File: src/rtl/uart_result_tx_pkg.sv
// Shared definitions for the result UART: request codes, ASCII bytes, FSM encoding
// and the helper that maps (request, row, byte index) to a message byte.
package uart_result_tx_pkg;

    typedef enum logic [1:0] {
        SEND_OFF       = 2'd0,
        SEND_MATCH     = 2'd1,
        SEND_NOT_MATCH = 2'd2
    } send_code_e;

    typedef enum logic [1:0] {
        S_IDLE = 2'd0,
        S_LOAD = 2'd1,
        S_SEND = 2'd2,
        S_DONE = 2'd3
    } state_e;

    localparam logic [7:0] ASCII_M  = 8'h4D;
    localparam logic [7:0] ASCII_N  = 8'h4E;
    localparam logic [7:0] ASCII_LF = 8'h0A;

    localparam logic [2:0] MATCH_LAST_IDX     = 3'd4;
    localparam logic [2:0] NOT_MATCH_LAST_IDX = 3'd1;

    function automatic logic [7:0] hex_ascii(input logic [3:0] d);
        return (d < 4'd10) ? (8'h30 + {4'h0, d}) : (8'h37 + {4'h0, d});
    endfunction

    function automatic logic [7:0] msg_byte(input send_code_e code,
                                            input logic [8:0] row,
                                            input logic [2:0] idx);
        logic [7:0] b;
        b = ASCII_LF;
        if (code == SEND_MATCH) begin
            case (idx)
                3'd0:    b = ASCII_M;
                3'd1:    b = hex_ascii({3'b000, row[8]});
                3'd2:    b = hex_ascii(row[7:4]);
                3'd3:    b = hex_ascii(row[3:0]);
                default: b = ASCII_LF;
            endcase
        end else if (idx == 3'd0) begin
            b = ASCII_N;
        end
        return b;
    endfunction

    function automatic logic [2:0] msg_last_idx(input send_code_e code);
        return (code == SEND_MATCH) ? MATCH_LAST_IDX : NOT_MATCH_LAST_IDX;
    endfunction

endpackage

File: src/rtl/uart_result_tx_byte.sv
// 8N1 byte serializer. A start accepted in the last stop-bit cycle chains the
// next frame with no idle gap; done flags that last stop-bit cycle.
module uart_tx_byte #(
    parameter int CLKS_PER_BIT = 434
) (
    input  logic       clock,
    input  logic       reset,
    input  logic       start,
    input  logic [7:0] data,
    output logic       done,
    output logic       tx
);

    localparam logic [11:0] LAST_CLK = 12'(CLKS_PER_BIT - 1);

    logic        tx_reg;
    logic        active_reg;
    logic [11:0] clk_cnt_reg;
    logic [3:0]  bit_cnt_reg;
    logic [7:0]  shift_reg;

    assign done = active_reg && (bit_cnt_reg == 4'd9) && (clk_cnt_reg == LAST_CLK);
    assign tx   = tx_reg;

    always_ff @(posedge clock) begin
        if (reset) begin
            tx_reg      <= 1'b1;
            active_reg  <= 1'b0;
            clk_cnt_reg <= '0;
            bit_cnt_reg <= '0;
            shift_reg   <= '0;
        end else if (start && (!active_reg || done)) begin
            tx_reg      <= 1'b0;
            active_reg  <= 1'b1;
            clk_cnt_reg <= '0;
            bit_cnt_reg <= '0;
            shift_reg   <= data;
        end else if (active_reg) begin
            if (clk_cnt_reg == LAST_CLK) begin
                clk_cnt_reg <= '0;
                if (bit_cnt_reg == 4'd9) begin
                    active_reg  <= 1'b0;
                    tx_reg      <= 1'b1;
                    bit_cnt_reg <= '0;
                end else begin
                    bit_cnt_reg <= bit_cnt_reg + 4'd1;
                    // bit_cnt 0 is the start bit, so the next data bit index equals bit_cnt
                    tx_reg <= (bit_cnt_reg == 4'd8) ? 1'b1 : shift_reg[bit_cnt_reg[2:0]];
                end
            end else begin
                clk_cnt_reg <= clk_cnt_reg + 12'd1;
            end
        end
    end

endmodule

File: src/rtl/uart_result_tx.sv
// Sends "M<row hex>\n" or "N\n" over UART on request; sequences message bytes
// into the byte serializer and reports completion.
module uart_result_tx
    import uart_result_tx_pkg::*;
#(
    parameter int CLKS_PER_BIT = 434
) (
    input  logic       clock,
    input  logic       reset,
    input  logic [1:0] UARTsend,
    input  logic [8:0] matchRow,
    output logic       UARTtx,
    output logic       UARTsendComplete,
    output logic       busy
);

    state_e     state_reg;
    send_code_e kind_reg;
    logic [8:0] row_reg;
    logic [2:0] idx_reg;
    logic [7:0] next_byte_reg;
    logic       busy_reg;
    logic       complete_reg;

    logic       req_valid;
    logic       byte_start;
    logic [7:0] byte_data;
    logic       byte_done;
    logic       last_byte;

    assign req_valid = (UARTsend == SEND_MATCH) || (UARTsend == SEND_NOT_MATCH);
    assign last_byte = (idx_reg == msg_last_idx(kind_reg));

    // Byte 0 starts on the capture edge itself, so it comes straight from the request code
    assign byte_start = ((state_reg == S_IDLE) && req_valid) ||
                        ((state_reg == S_SEND) && byte_done && !last_byte);
    assign byte_data  = (state_reg == S_IDLE) ?
                        ((UARTsend == SEND_MATCH) ? ASCII_M : ASCII_N) : next_byte_reg;

    always_ff @(posedge clock) begin
        if (reset) begin
            state_reg     <= S_IDLE;
            kind_reg      <= SEND_OFF;
            row_reg       <= '0;
            idx_reg       <= '0;
            next_byte_reg <= '0;
            busy_reg      <= 1'b0;
            complete_reg  <= 1'b0;
        end else begin
            case (state_reg)
                S_IDLE: begin
                    complete_reg <= 1'b0;
                    if (req_valid) begin
                        kind_reg  <= send_code_e'(UARTsend);
                        row_reg   <= matchRow;
                        idx_reg   <= 3'd0;
                        busy_reg  <= 1'b1;
                        state_reg <= S_LOAD;
                    end
                end
                S_LOAD: begin
                    // Prefetch the byte that follows the one now on the line
                    next_byte_reg <= msg_byte(kind_reg, row_reg, 3'(idx_reg + 3'd1));
                    state_reg     <= S_SEND;
                end
                S_SEND: begin
                    if (byte_done) begin
                        if (last_byte) begin
                            complete_reg <= 1'b1;
                            state_reg    <= S_DONE;
                        end else begin
                            idx_reg   <= idx_reg + 3'd1;
                            state_reg <= S_LOAD;
                        end
                    end
                end
                S_DONE: begin
                    complete_reg <= 1'b0;
                    busy_reg     <= 1'b0;
                    state_reg    <= S_IDLE;
                end
                default: state_reg <= S_IDLE;
            endcase
        end
    end

    uart_tx_byte #(
        .CLKS_PER_BIT(CLKS_PER_BIT)
    ) u_tx_byte (
        .clock(clock),
        .reset(reset),
        .start(byte_start),
        .data (byte_data),
        .done (byte_done),
        .tx   (UARTtx)
    );

    assign UARTsendComplete = complete_reg;
    assign busy             = busy_reg;

endmodule

File: config.mk
export PLATFORM = ihp-sg13g2
export DESIGN_NAME = uart_result_tx
export DESIGN_NICKNAME = d
export VERILOG_FILES = /design/src/rtl/uart_result_tx_pkg.sv /design/src/rtl/uart_result_tx_byte.sv /design/src/rtl/uart_result_tx.sv
export SDC_FILE = /design/constraint.sdc
export NUM_CORES = 1
export LEC_CHECK = 0
export BUFFER_PORTS_ARGS = -buffer_cell sg13g2_buf_2
export CAP_MARGIN = 20
export CELL_PAD_IN_SITES_DETAIL_PLACEMENT = 1
export CELL_PAD_IN_SITES_GLOBAL_PLACEMENT = 1
export CORE_ASPECT_RATIO = 0.8
export CORE_MARGIN = 20
export CORE_UTILIZATION = 27
export CTS_CLUSTER_DIAMETER = 150
export DETAILED_ROUTE_END_ITERATION = 10
export PLACE_DENSITY_LB_ADDON = 0.3
export SETUP_SLACK_MARGIN = 0.3
export SLEW_MARGIN = 30
export SYNTH_ARGS = -nofsm -noshare
export SYNTH_HDL_FRONTEND = slang
export SYNTH_SLANG_ARGS = --single-unit
File: constraint.sdc
create_clock -name clock -period 1.4 [get_ports clock]
set_clock_uncertainty 0.1 [all_clocks]
set_input_delay 0.42 -clock clock [delete_from_list [all_inputs] [get_ports clock]]
set_output_delay 0.42 -clock clock [all_outputs]
set_load 0.02 [all_outputs]
==> run_results.csv, run 1 <==
group,metric,value,unit
routing,drcViolationCount,0,
place,placed_cells,411,
floorplanning,top_level_ports,16,
global_routing,antenna_found_initial,0,
clock_network,cts_buffers,9,
floorplanning,nWellTaps,0,
floorplanning,die_x,190,µm
final_layout,largest_reg_flops,12,
power,vdd_drop_max,5.35,mV
timing,clock.fmax,0.739,GHz
floorplanning,die_y,160,µm
timing,finalCritPeriodShare,0.966,
logic_synthesis,synth.avg_cell_area,15.6,µm²
routing,ant_nets,0,
clock_network,clockRootBuffer,"buf_8",
global_routing,grt_use_total,0.0440,
worst_setup_path,max_stage_delay,260,ps
power,powerDensity,510,mW/mm²
timing,slew_violations,0,
logic_synthesis,syn-cell-area,0.00487,mm²
timing,drv_fanout,0,
logic_synthesis,synth_top_area_share,0.483,
power,p_leak,684,nW
timing,worst_pin_slew,225,ps
logic_synthesis,ys_ff_latch,48,
timing,min_period,1350,ps
place,port-buffer-count,15,
routing,vias_per_cell,5.32,
place,hpwl,7510,µm
timing,finalSetupTns,0,ps
clock_network,cts.clk_slew.worst_paths,30,ps
final_layout,layout_commonest_cell,"buf_1",
logic_synthesis,synth_cell_type_count,33,
clock_network,clock-sinks,48,
clock_network,cts.htree.levels,3,
place,dp_worst_setup_slack,-124,ps
floorplanning,rows,31,
global_routing,grt_max_degree,9,
routing,drtPass1Iterations,4,
floorplanning,design.core.area,0.0175,mm²
logic_synthesis,ys.flop_type,"dfrbpq_1",
worst_setup_path,cpMaxStageDelayCell,"nor4_2",
flow_run,max-cap-violations,0,
final_layout,nNetsFinal,454,
place,place_congestion,0.460,
routing,dr_total_vias,2367,
timing,relSlewSlack,0.910,
clock_network,cts_buffer_depth,2,
routing,metal4_length,69,µm
global_routing,grt.overflow.total,0,
clock_network,insertion_delay,180,ps
routing,wl_metal2,5140,µm
timing,fin_ws,47.1,ps
worst_setup_path,required,1330,ps
worst_setup_path,arrival,1280,ps
logic_synthesis,synth_area_leader_cell,"dfrbpq_1",
routing,drt_wl_total,9810,µm
floorplanning,die-area,0.0304,mm²
logic_synthesis,syn_inst,312,
worst_setup_path,cp_max_fo,7,
routing,drt_iter0_markers,68,
logic_synthesis,synth_seq_area_share,0.483,
timing,hold_violations,0,
worst_setup_path,startpoint_type,"flop",
clock_network,cts_tree,"done",
final_layout,antenna_cells,0,
timing,rsz0062_at_grt,"true",
worst_setup_path,crit_chain,"nand4_1 > nor4_2 > and2_2 > a22oi_1 > buf_8 > a221oi_1",
logic_synthesis,synth.area.top_cells,"dfrbpq_1 48%, nand2_1 5.7%, a21oi_1 5.6%",
min_path,whs_path_depth,2,
worst_setup_path,worst-setup-path-type,"reg -> reg",
global_routing,grt_pass1_vias,2555,
routing,wl_per_cell,22.0,µm
final_layout,layout_common_cells,"58 x buf_1, 48 x tiehi, 42 x dfrbpq_1",
final_layout,drive_above_1_share,0.213,
global_routing,grt_pass1_wl,15600,µm
routing,dr_wl_metal3,4600,µm
status,status,"complete, no violations",
final_layout,layout.cells.non_filler,445,
final_layout,synthToLayoutAreaGrowth,31.6,%
worst_setup_path,end_kind,"flop",
final_layout,fillers,1283,
worst_setup_path,reg2reg_depth,6,
floorplanning,initial_core_util,0.278,
logic_synthesis,yosysWarnings,1,
min_path,worstHoldPathType,"reg -> reg",
timing,finalSetupViolations,0,
==> cell families after synthesis <==
group,synth area share
AOI/OAI and AO/OA,0.141
xor gates and xnor gates,0.0537
muxes,0.0261
and+or+nand+nor,0.245
DFF,0.483
other,0.00149
buffers and inverters,0.0503
==> cell type report <==
cell class / count / area (µm²) / area share
sequential: 48 / 2360 / 0.369
tie: 48 / 348 / 0.0544
multi-input combinational: 230 / 2460 / 0.384
timing repair buffer: 86 / 884 / 0.138
inverter: 18 / 98.0 / 0.0153
clock buffer: 15 / 256 / 0.0399
==> cells in the mapped netlist, drive strengths merged, types with 9 or more instances <==
library cell   n
dfrbpq        48
nand2         38
a21oi         30
nor2          26
o21ai         19
inv           18
nor2b         16
buf           15
and2          12
nand2b        11
nor3          10
a221oi         9
nand3          9
xnor2          9
xor2           9
==> what timing repair did <==
action	CTS	global route
pin swaps	20	25
setup buffers	6	13
hold buffers	0	0
endpoints found under the setup margin	44	47
resized for setup	36	35
==> worst max-delay path: cells and delay by family, from the launching register on <==
kind / cells / cell delay [ps]
flip-flops: 1 / 190
AND/OR/NAND/NOR: 3 / 580
buffers and inverters: 1 / 110
AO/OA/AOI/OAI: 2 / 230
==> path summary, 6_finish.rpt <==
| path | end | slack, ps | startpoint |
|---|---|---|---|
| max | u_tx_byte.shift_reg[6] | 50 | u_tx_byte.clk_cnt_reg[5] |
| min | next_byte_reg[0] | 200 | next_byte_reg[0] |
| max reg2reg | u_tx_byte.shift_reg[6] | 50 | u_tx_byte.clk_cnt_reg[5] |
| min reg2reg | next_byte_reg[0] | 200 | next_byte_reg[0] |
==> per-layer routing <==
layer | vias up | share of wire | global-route usage
Metal5 | - | 0 | 0
Metal4 | 0 | 0.0070 | 0
Metal3 | 17 | 0.47 | 0.0754
Metal2 | 1033 | 0.52 | 0.103
Metal1 | 1317 | - | -
==> per-stage QoR <==
stage,hold WS [ps],power (mW),area (µm²),util
3_3_place_gp,198,2.29,5620,0.320
6_report,201,3.27,6410,0.365
4_1_cts,209,3.26,6140,0.350
2_1_floorplan,177,2.18,5230,-
5_1_grt,226,3.40,6410,0.365
3_5_place_dp,201,2.30,5620,0.320
==> power by group <==
group | switching (mW) | total, mW | internal (mW)
combinational | 0.203 | 0.392 | 0.188
sequential | 0.0330 | 1.98 | 1.95
clock | 0.375 | 0.897 | 0.521
total | 0.611 | 3.27 | 2.66
Note: power is estimated with default switching activity, not from simulation.
==> run 2: changes to the inputs <==
--- a/config.mk
+++ b/config.mk
@@ -10,7 +10,6 @@
 export CELL_PAD_IN_SITES_DETAIL_PLACEMENT = 1
 export CELL_PAD_IN_SITES_GLOBAL_PLACEMENT = 1
 export CORE_ASPECT_RATIO = 0.8
-export CORE_MARGIN = 20
 export CORE_UTILIZATION = 27
 export CTS_CLUSTER_DIAMETER = 150
 export DETAILED_ROUTE_END_ITERATION = 10
==> constraint.sdc (replaced) <==
create_clock -name clock -period 1.2 [get_ports clock]
set_clock_uncertainty 0.1 [all_clocks]
set_input_delay 0.36 -clock clock [delete_from_list [all_inputs] [get_ports clock]]
set_output_delay 0.36 -clock clock [all_outputs]
set_load 0.02 [all_outputs]
==> run 2 against run 1 <==
The flow now finishes with violations (setup timing). Cell count rose by 7.4%. Critical path type unchanged. Die area fell by 5.7%. Worst hold slack improved by 3.8 ps. Core utilization rose by 2.4 points. Worst setup slack got worse by 180 ps. Critical path depth rose by 1.
==> run_results.csv, run 2 (synthesized netlist as in run 1, its figures left out) <==
group,metric,value,unit
place,place_congestion,0.469,
clock_network,insertion_delay,170,ps
worst_setup_path,arrival,1270,ps
place,place_area,0.00586,mm²
routing,wl_per_cell,21.6,µm
timing,finalSetupViolations,24,
timing,hold_violations,0,
clock_network,clockRootBuffer,"buf_8",
global_routing,grt_pass1_vias,2774,
timing,slew_violations,0,
final_layout,antenna_cells,0,
timing,min_period,1330,ps
power,p_leak,663,nW
worst_setup_path,r2r_slack,-130,ps
clock_network,cts_buffers,9,
floorplanning,initial_core_util,0.278,
floorplanning,die_x,185,µm
place,hpwl,7780,µm
timing,rsz0062_at_grt,"true",
routing,dr_total_vias,2467,
flow_run,max-cap-violations,0,
clock_network,cts.htree.levels,3,
floorplanning,rows,31,
timing,worst_pin_slew,204,ps
min_path,whs_path_depth,2,
min_path,min_from,"row_reg[8]",
min_path,hold_path_end,"row_reg[8]",
timing,fin_ws,-130,ps
clock_network,cts.clk_slew.worst_paths,30,ps
floorplanning,die-area,0.0287,mm²
place,dp_worst_setup_slack,-214,ps
global_routing,grt_use_total,0.0511,
worst_setup_path,r2r_start,"u_tx_byte.clk_cnt_reg[4]",
timing,relSlewSlack,0.919,
status,status,"finished, violations left",
worst_setup_path,reg2reg_depth,7,
routing,drtPass1Iterations,4,
global_routing,antenna_found_initial,0,
final_layout,fin_area,0.00683,mm²
final_layout,synthToLayoutAreaGrowth,40.3,%
routing,drt_wl_total,10300,µm
worst_setup_path,startpoint_type,"flop",
place,port-buffer-count,15,
final_layout,fin_util,0.389,
timing,clock.fmax,0.752,GHz
clock_network,cts_buffer_depth,2,
min_path,worstHoldPathType,"reg -> reg",
timing,drv_fanout,0,
timing,finalCritPeriodShare,1.11,
status,violations,"setup timing",
routing,drcViolationCount,0,
global_routing,grt_pass1_wl,16700,µm
clock_network,clock-sinks,48,
floorplanning,nWellTaps,0,
place,placed_cells,434,
final_layout,drive_above_1_share,0.262,
power,total_power,3.88,mW
final_layout,layout_common_cells,"73 x buf_1, 48 x tiehi, 32 x dfrbpq_1",
final_layout,layout_commonest_cell,"buf_1",
routing,vias_per_cell,5.16,
worst_setup_path,worst-setup-path-type,"reg -> reg",
global_routing,grt.overflow.total,0,
power,vdd_drop_max,7.33,mV
clock_network,cts_tree,"done",
floorplanning,top_level_ports,16,
global_routing,grt_max_degree,9,
routing,ant_nets,0,
final_layout,fillers,1273,
routing,drt_iter0_markers,78,
floorplanning,die_y,155,µm
final_layout,largest_reg_flops,12,
floorplanning,design.core.area,0.0175,mm²
worst_setup_path,timing.rr.end,"idx_reg[2]",
worst_setup_path,required,1140,ps
final_layout,nNetsFinal,487,
worst_setup_path,end_kind,"flop",
final_layout,layout.cells.non_filler,478,
power,powerDensity,567,mW/mm²
worst_setup_path,cp_max_fo,4,
==> run 2: changes by cell type in the layout (fill, tap and decap cells not counted), sizes merged <==
cell	before	now
buf	101	134
==> run 2: worst max-delay path by stage <==
stage,start,endpoint,depth (start not counted)
global placement,UARTsend[1],row_reg[1],7
floorplan,u_tx_byte.clk_cnt_reg[10],u_tx_byte.shift_reg[3],7
finish,u_tx_byte.clk_cnt_reg[4],idx_reg[2],7
global route,u_tx_byte.clk_cnt_reg[4],u_tx_byte.shift_reg[6],6
CTS,u_tx_byte.clk_cnt_reg[4],idx_reg[1],7
detailed placement,UARTsend[1],row_reg[1],7
==> run 2: critical path, cell delays in order (launching register included) <==
cell and delay, ps:
dfrbpq_2 190, nand4_1 140, nor4_2 240, and2_2 180, buf_1 80, buf_2 80
a221oi_1 60, nand3b_1 130
==> run 2: through the flow <==
stage / setup TNS, ps / hold WS, ps
after global routing: -4970 / 233
after global placement: -4350 / 195
after detailed placement: -5200 / 202
after CTS: -2230 / 207
final: -1850 / 204
after floorplan: -599 / 175
==> run 2: cell type report <==
| type | count | area, µm² | area share |
|---|---|---|---|
| Timing Repair Buffer | 119 | 1280 | 0.188 |
| Multi-Input combinational cell | 230 | 2460 | 0.360 |
| Inverter | 18 | 105 | 0.0154 |
| Tie cell | 48 | 348 | 0.0510 |
| Sequential cell | 48 | 2380 | 0.348 |
| Clock buffer | 15 | 256 | 0.0375 |
==> run 2: timing repair <==
item / in CTS / in global routing
gates resized for setup: 63 / 25
hold buffers: 0 / 0
endpoints found under the hold margin: 0 / 0
pin swaps: 19 / 17
setup endpoints to repair: 51 / 51
setup buffers: 15 / 14
==> run 2: per-layer routing <==
layer,wire (µm),track usage,part of all wire
Metal5,0,0,0
Metal4,55,0,0.0053
Metal3,4780,0.0890,0.46
Metal2,5480,0.118,0.53
==> run 2: where the power goes <==
group | internal (mW) | switching (mW)
Clock | 0.608 | 0.412
Combinational | 0.283 | 0.255
Sequential | 2.28 | 0.0366
==> run 3: changes to the inputs <==
--- a/config.mk
+++ b/config.mk
@@ -7,9 +7,9 @@
 export LEC_CHECK = 0
 export BUFFER_PORTS_ARGS = -buffer_cell sg13g2_buf_2
 export CAP_MARGIN = 20
-export CELL_PAD_IN_SITES_DETAIL_PLACEMENT = 1
+export CELL_PAD_IN_SITES_DETAIL_PLACEMENT = 0
 export CELL_PAD_IN_SITES_GLOBAL_PLACEMENT = 1
-export CORE_ASPECT_RATIO = 0.8
+export CORE_ASPECT_RATIO = 0.75
 export CORE_UTILIZATION = 27
 export CTS_CLUSTER_DIAMETER = 150
 export DETAILED_ROUTE_END_ITERATION = 10
==> run 3 against run 2 <==
The flow still finishes with violations (setup timing). Flip-flop and latch count unchanged. Worst setup slack better by 6.7 ps. Design area up 0.24%. Critical endpoint is now idx_reg[1]. Highest routed layer unchanged.
==> run_results.csv, run 3 (synthesized netlist as in run 1, its figures left out) <==
group,metric,value,unit
power,p_int,3.16,mW
worst_setup_path,crit_chain,"or4_1 > nor4_2 > buf_1 > nand3_1 > buf_1 > a21oi_1 > a21oi_1",
power,p_clk_frac,0.273,
flow_run,max-cap-violations,0,
place,dp_worst_setup_slack,-206,ps
worst_setup_path,startpoint_type,"flop",
power,power.switching,719,µW
timing,fin_ws,-123,ps
place,hpwl,7330,µm
worst_setup_path,cpLargestDelayFamily,"simple AND/OR/NAND/NOR gates",
clock_network,clockRootBuffer,"buf_8",
floorplanning,die-area,0.0288,mm²
timing,min_period,1320,ps
worst_setup_path,r2r_slack,-120,ps
routing,wl_per_cell,20.7,µm
timing,drv_fanout,0,
global_routing,grt.overflow.total,0,
worst_setup_path,arrival,1270,ps
routing,dr_wl_metal3,4840,µm
routing,dr_total_vias,2453,
min_path,worstHoldPathType,"reg -> reg",
place,place_area,0.00587,mm²
power,combPwrFrac,0.130,
floorplanning,initial_core_util,0.278,
floorplanning,nWellTaps,0,
global_routing,grt_pass1_wl,15800,µm
final_layout,drive_above_1_share,0.234,
final_layout,multiInputGateArea,0.00243,mm²
worst_setup_path,cpMaxStageDelayCell,"or4_1",
worst_setup_path,startpoint,"u_tx_byte.clk_cnt_reg[2]",
timing,slew_violations,0,
floorplanning,top_level_ports,16,
final_layout,nNetsFinal,486,
power,p_leak,699,nW
clock_network,clock-sinks,48,
clock_network,cts_buffer_depth,2,
timing,rsz0062_at_grt,"true",
final_layout,register_area,0.00238,mm²
clock_network,cts_tree,"done",
routing,drt_wl_total,9880,µm
clock_network,cts_buffers,9,
global_routing,grt_max_degree,9,
place,place_congestion,0.464,
routing,wl_metal2,4980,µm
timing,clock.fmax,0.756,GHz
routing,vias_per_cell,5.13,
timing,hold_violations,0,
timing,relSlewSlack,0.879,
worst_setup_path,cp_num_cells,7,
clock_network,insertion_delay,180,ps
routing,drt_iter0_markers,97,
worst_setup_path,timing.rr.end,"idx_reg[1]",
floorplanning,rows,30,
timing,finalCritPeriodShare,1.10,
status,violations,"setup timing",
worst_setup_path,r2r_start,"u_tx_byte.clk_cnt_reg[2]",
worst_setup_path,reg2reg_depth,7,
floorplanning,die_y,151,µm
worst_setup_path,crit_end,"idx_reg[1]",
final_layout,largest_reg_flops,12,
worst_setup_path,max_stage_delay,210,ps
routing,top_layer_used,"Metal4",
routing,ant_nets,0,
clock_network,cts.clk_slew.worst_paths,30,ps
final_layout,layout_common_cells,"79 x buf_1, 48 x tiehi, 33 x dfrbpq_1",
global_routing,grt_pass1_vias,2672,
power,vdd_drop_max,7.63,mV
global_routing,grt_use_total,0.0474,
routing,drcViolationCount,0,
floorplanning,design.core.area,0.0175,mm²
place,port-buffer-count,15,
routing,drtPass1Iterations,4,
worst_setup_path,worst-setup-path-type,"reg -> reg",
timing,finalSetupViolations,30,
clock_network,ctsHoldBuffers,0,
final_layout,fin_area,0.00685,mm²
final_layout,fillers,1139,
worst_setup_path,end_kind,"flop",
power,switching_share,0.185,
final_layout,synthToLayoutAreaGrowth,40.6,%
final_layout,layout_commonest_cell,"buf_1",
final_layout,antenna_cells,0,
worst_setup_path,required,1150,ps
clock_network,cts.htree.levels,3,
global_routing,antenna_found_initial,0,
routing,metal4_length,61,µm
timing,worst_pin_slew,303,ps
worst_setup_path,critical_path_buf_inv_count,2,
power,seqPwrFrac,0.597,
power,powerDensity,567,mW/mm²
status,status,"finished, violations left",
floorplanning,die_x,190,µm
worst_setup_path,cp_max_fo,4,
-- run 3: cell count changes in the layout (fill, tap and decap cells not counted), moves of 3 or more --
cell,before,now
buf_1,73,79
buf_2,30,24
buf_8,25,21
buf_16,2,5
nor2_1,18,21
nor2_2,8,5
-- run 3: power groups by stage --
| stage | Clock, mW | Combinational [mW] | Sequential, mW |
|---|---|---|---|
| finish | 1.06 | 0.504 | 2.32 |
| global route | 1.15 | 0.553 | 2.33 |
| CTS | 1.08 | 0.457 | 2.32 |
| detailed placement | 0 | 0.364 | 2.34 |
| global placement | 0 | 0.361 | 2.33 |
| floorplan | 0 | 0.237 | 2.33 |
-- run 3: cell type report --
type / instances / share of cell area
Clock buffer: 16 / 0.0384
Inverter: 18 / 0.0154
Multi-Input combinational cell: 230 / 0.355
Sequential cell: 48 / 0.347
Tie cell: 48 / 0.0509
Timing Repair Buffer: 118 / 0.193
-- run 3: worst reg2reg max path, delay by kind of cell, from the launching register on --
family	cells	stage delay, ps
buffers and inverters	2	240
AO/OA/AOI/OAI	2	180
flip-flops	1	180
AND/OR/NAND/NOR	3	490
-- run 3: worst min path at each step --
stage / startpoint / to / slack, ps / cells past startpoint
CTS: row_reg[8] / row_reg[8] / 210 / 2
global placement: next_byte_reg[2] / u_tx_byte.shift_reg[2] / 200 / 2
floorplan: next_byte_reg[0] / next_byte_reg[0] / 180 / 2
global route: u_tx_byte.shift_reg[3] / u_tx_byte.shift_reg[3] / 230 / 2
finish: u_tx_byte.shift_reg[3] / u_tx_byte.shift_reg[3] / 210 / 2
detailed placement: u_tx_byte.shift_reg[3] / u_tx_byte.shift_reg[3] / 200 / 2
-- run 3: stage by stage --
stage	hold slack [ps]	utilization	TNS, ps	power (mW)	cells
floorplan	175	-	-599	2.57	359
global placement	197	0.335	-4580	2.70	432
detailed placement	204	0.335	-5510	2.70	432
CTS	212	0.374	-2560	3.86	463
global route	233	0.391	-4200	4.03	478
finish	210	0.391	-1870	3.88	478
-- run 3: timing repair --
action | 4_1_cts | 5_1_grt
gates resized for setup | 55 | 24
pin swaps | 19 | 16
setup buffers | 15 | 15
setup endpoints to repair | 51 | 51
-- run 3: layer usage --
layer	up-vias	track usage
Metal1	1378	-
Metal2	1064	0.103
Metal3	11	0.0873
Metal4	0	0
Metal5	-	0
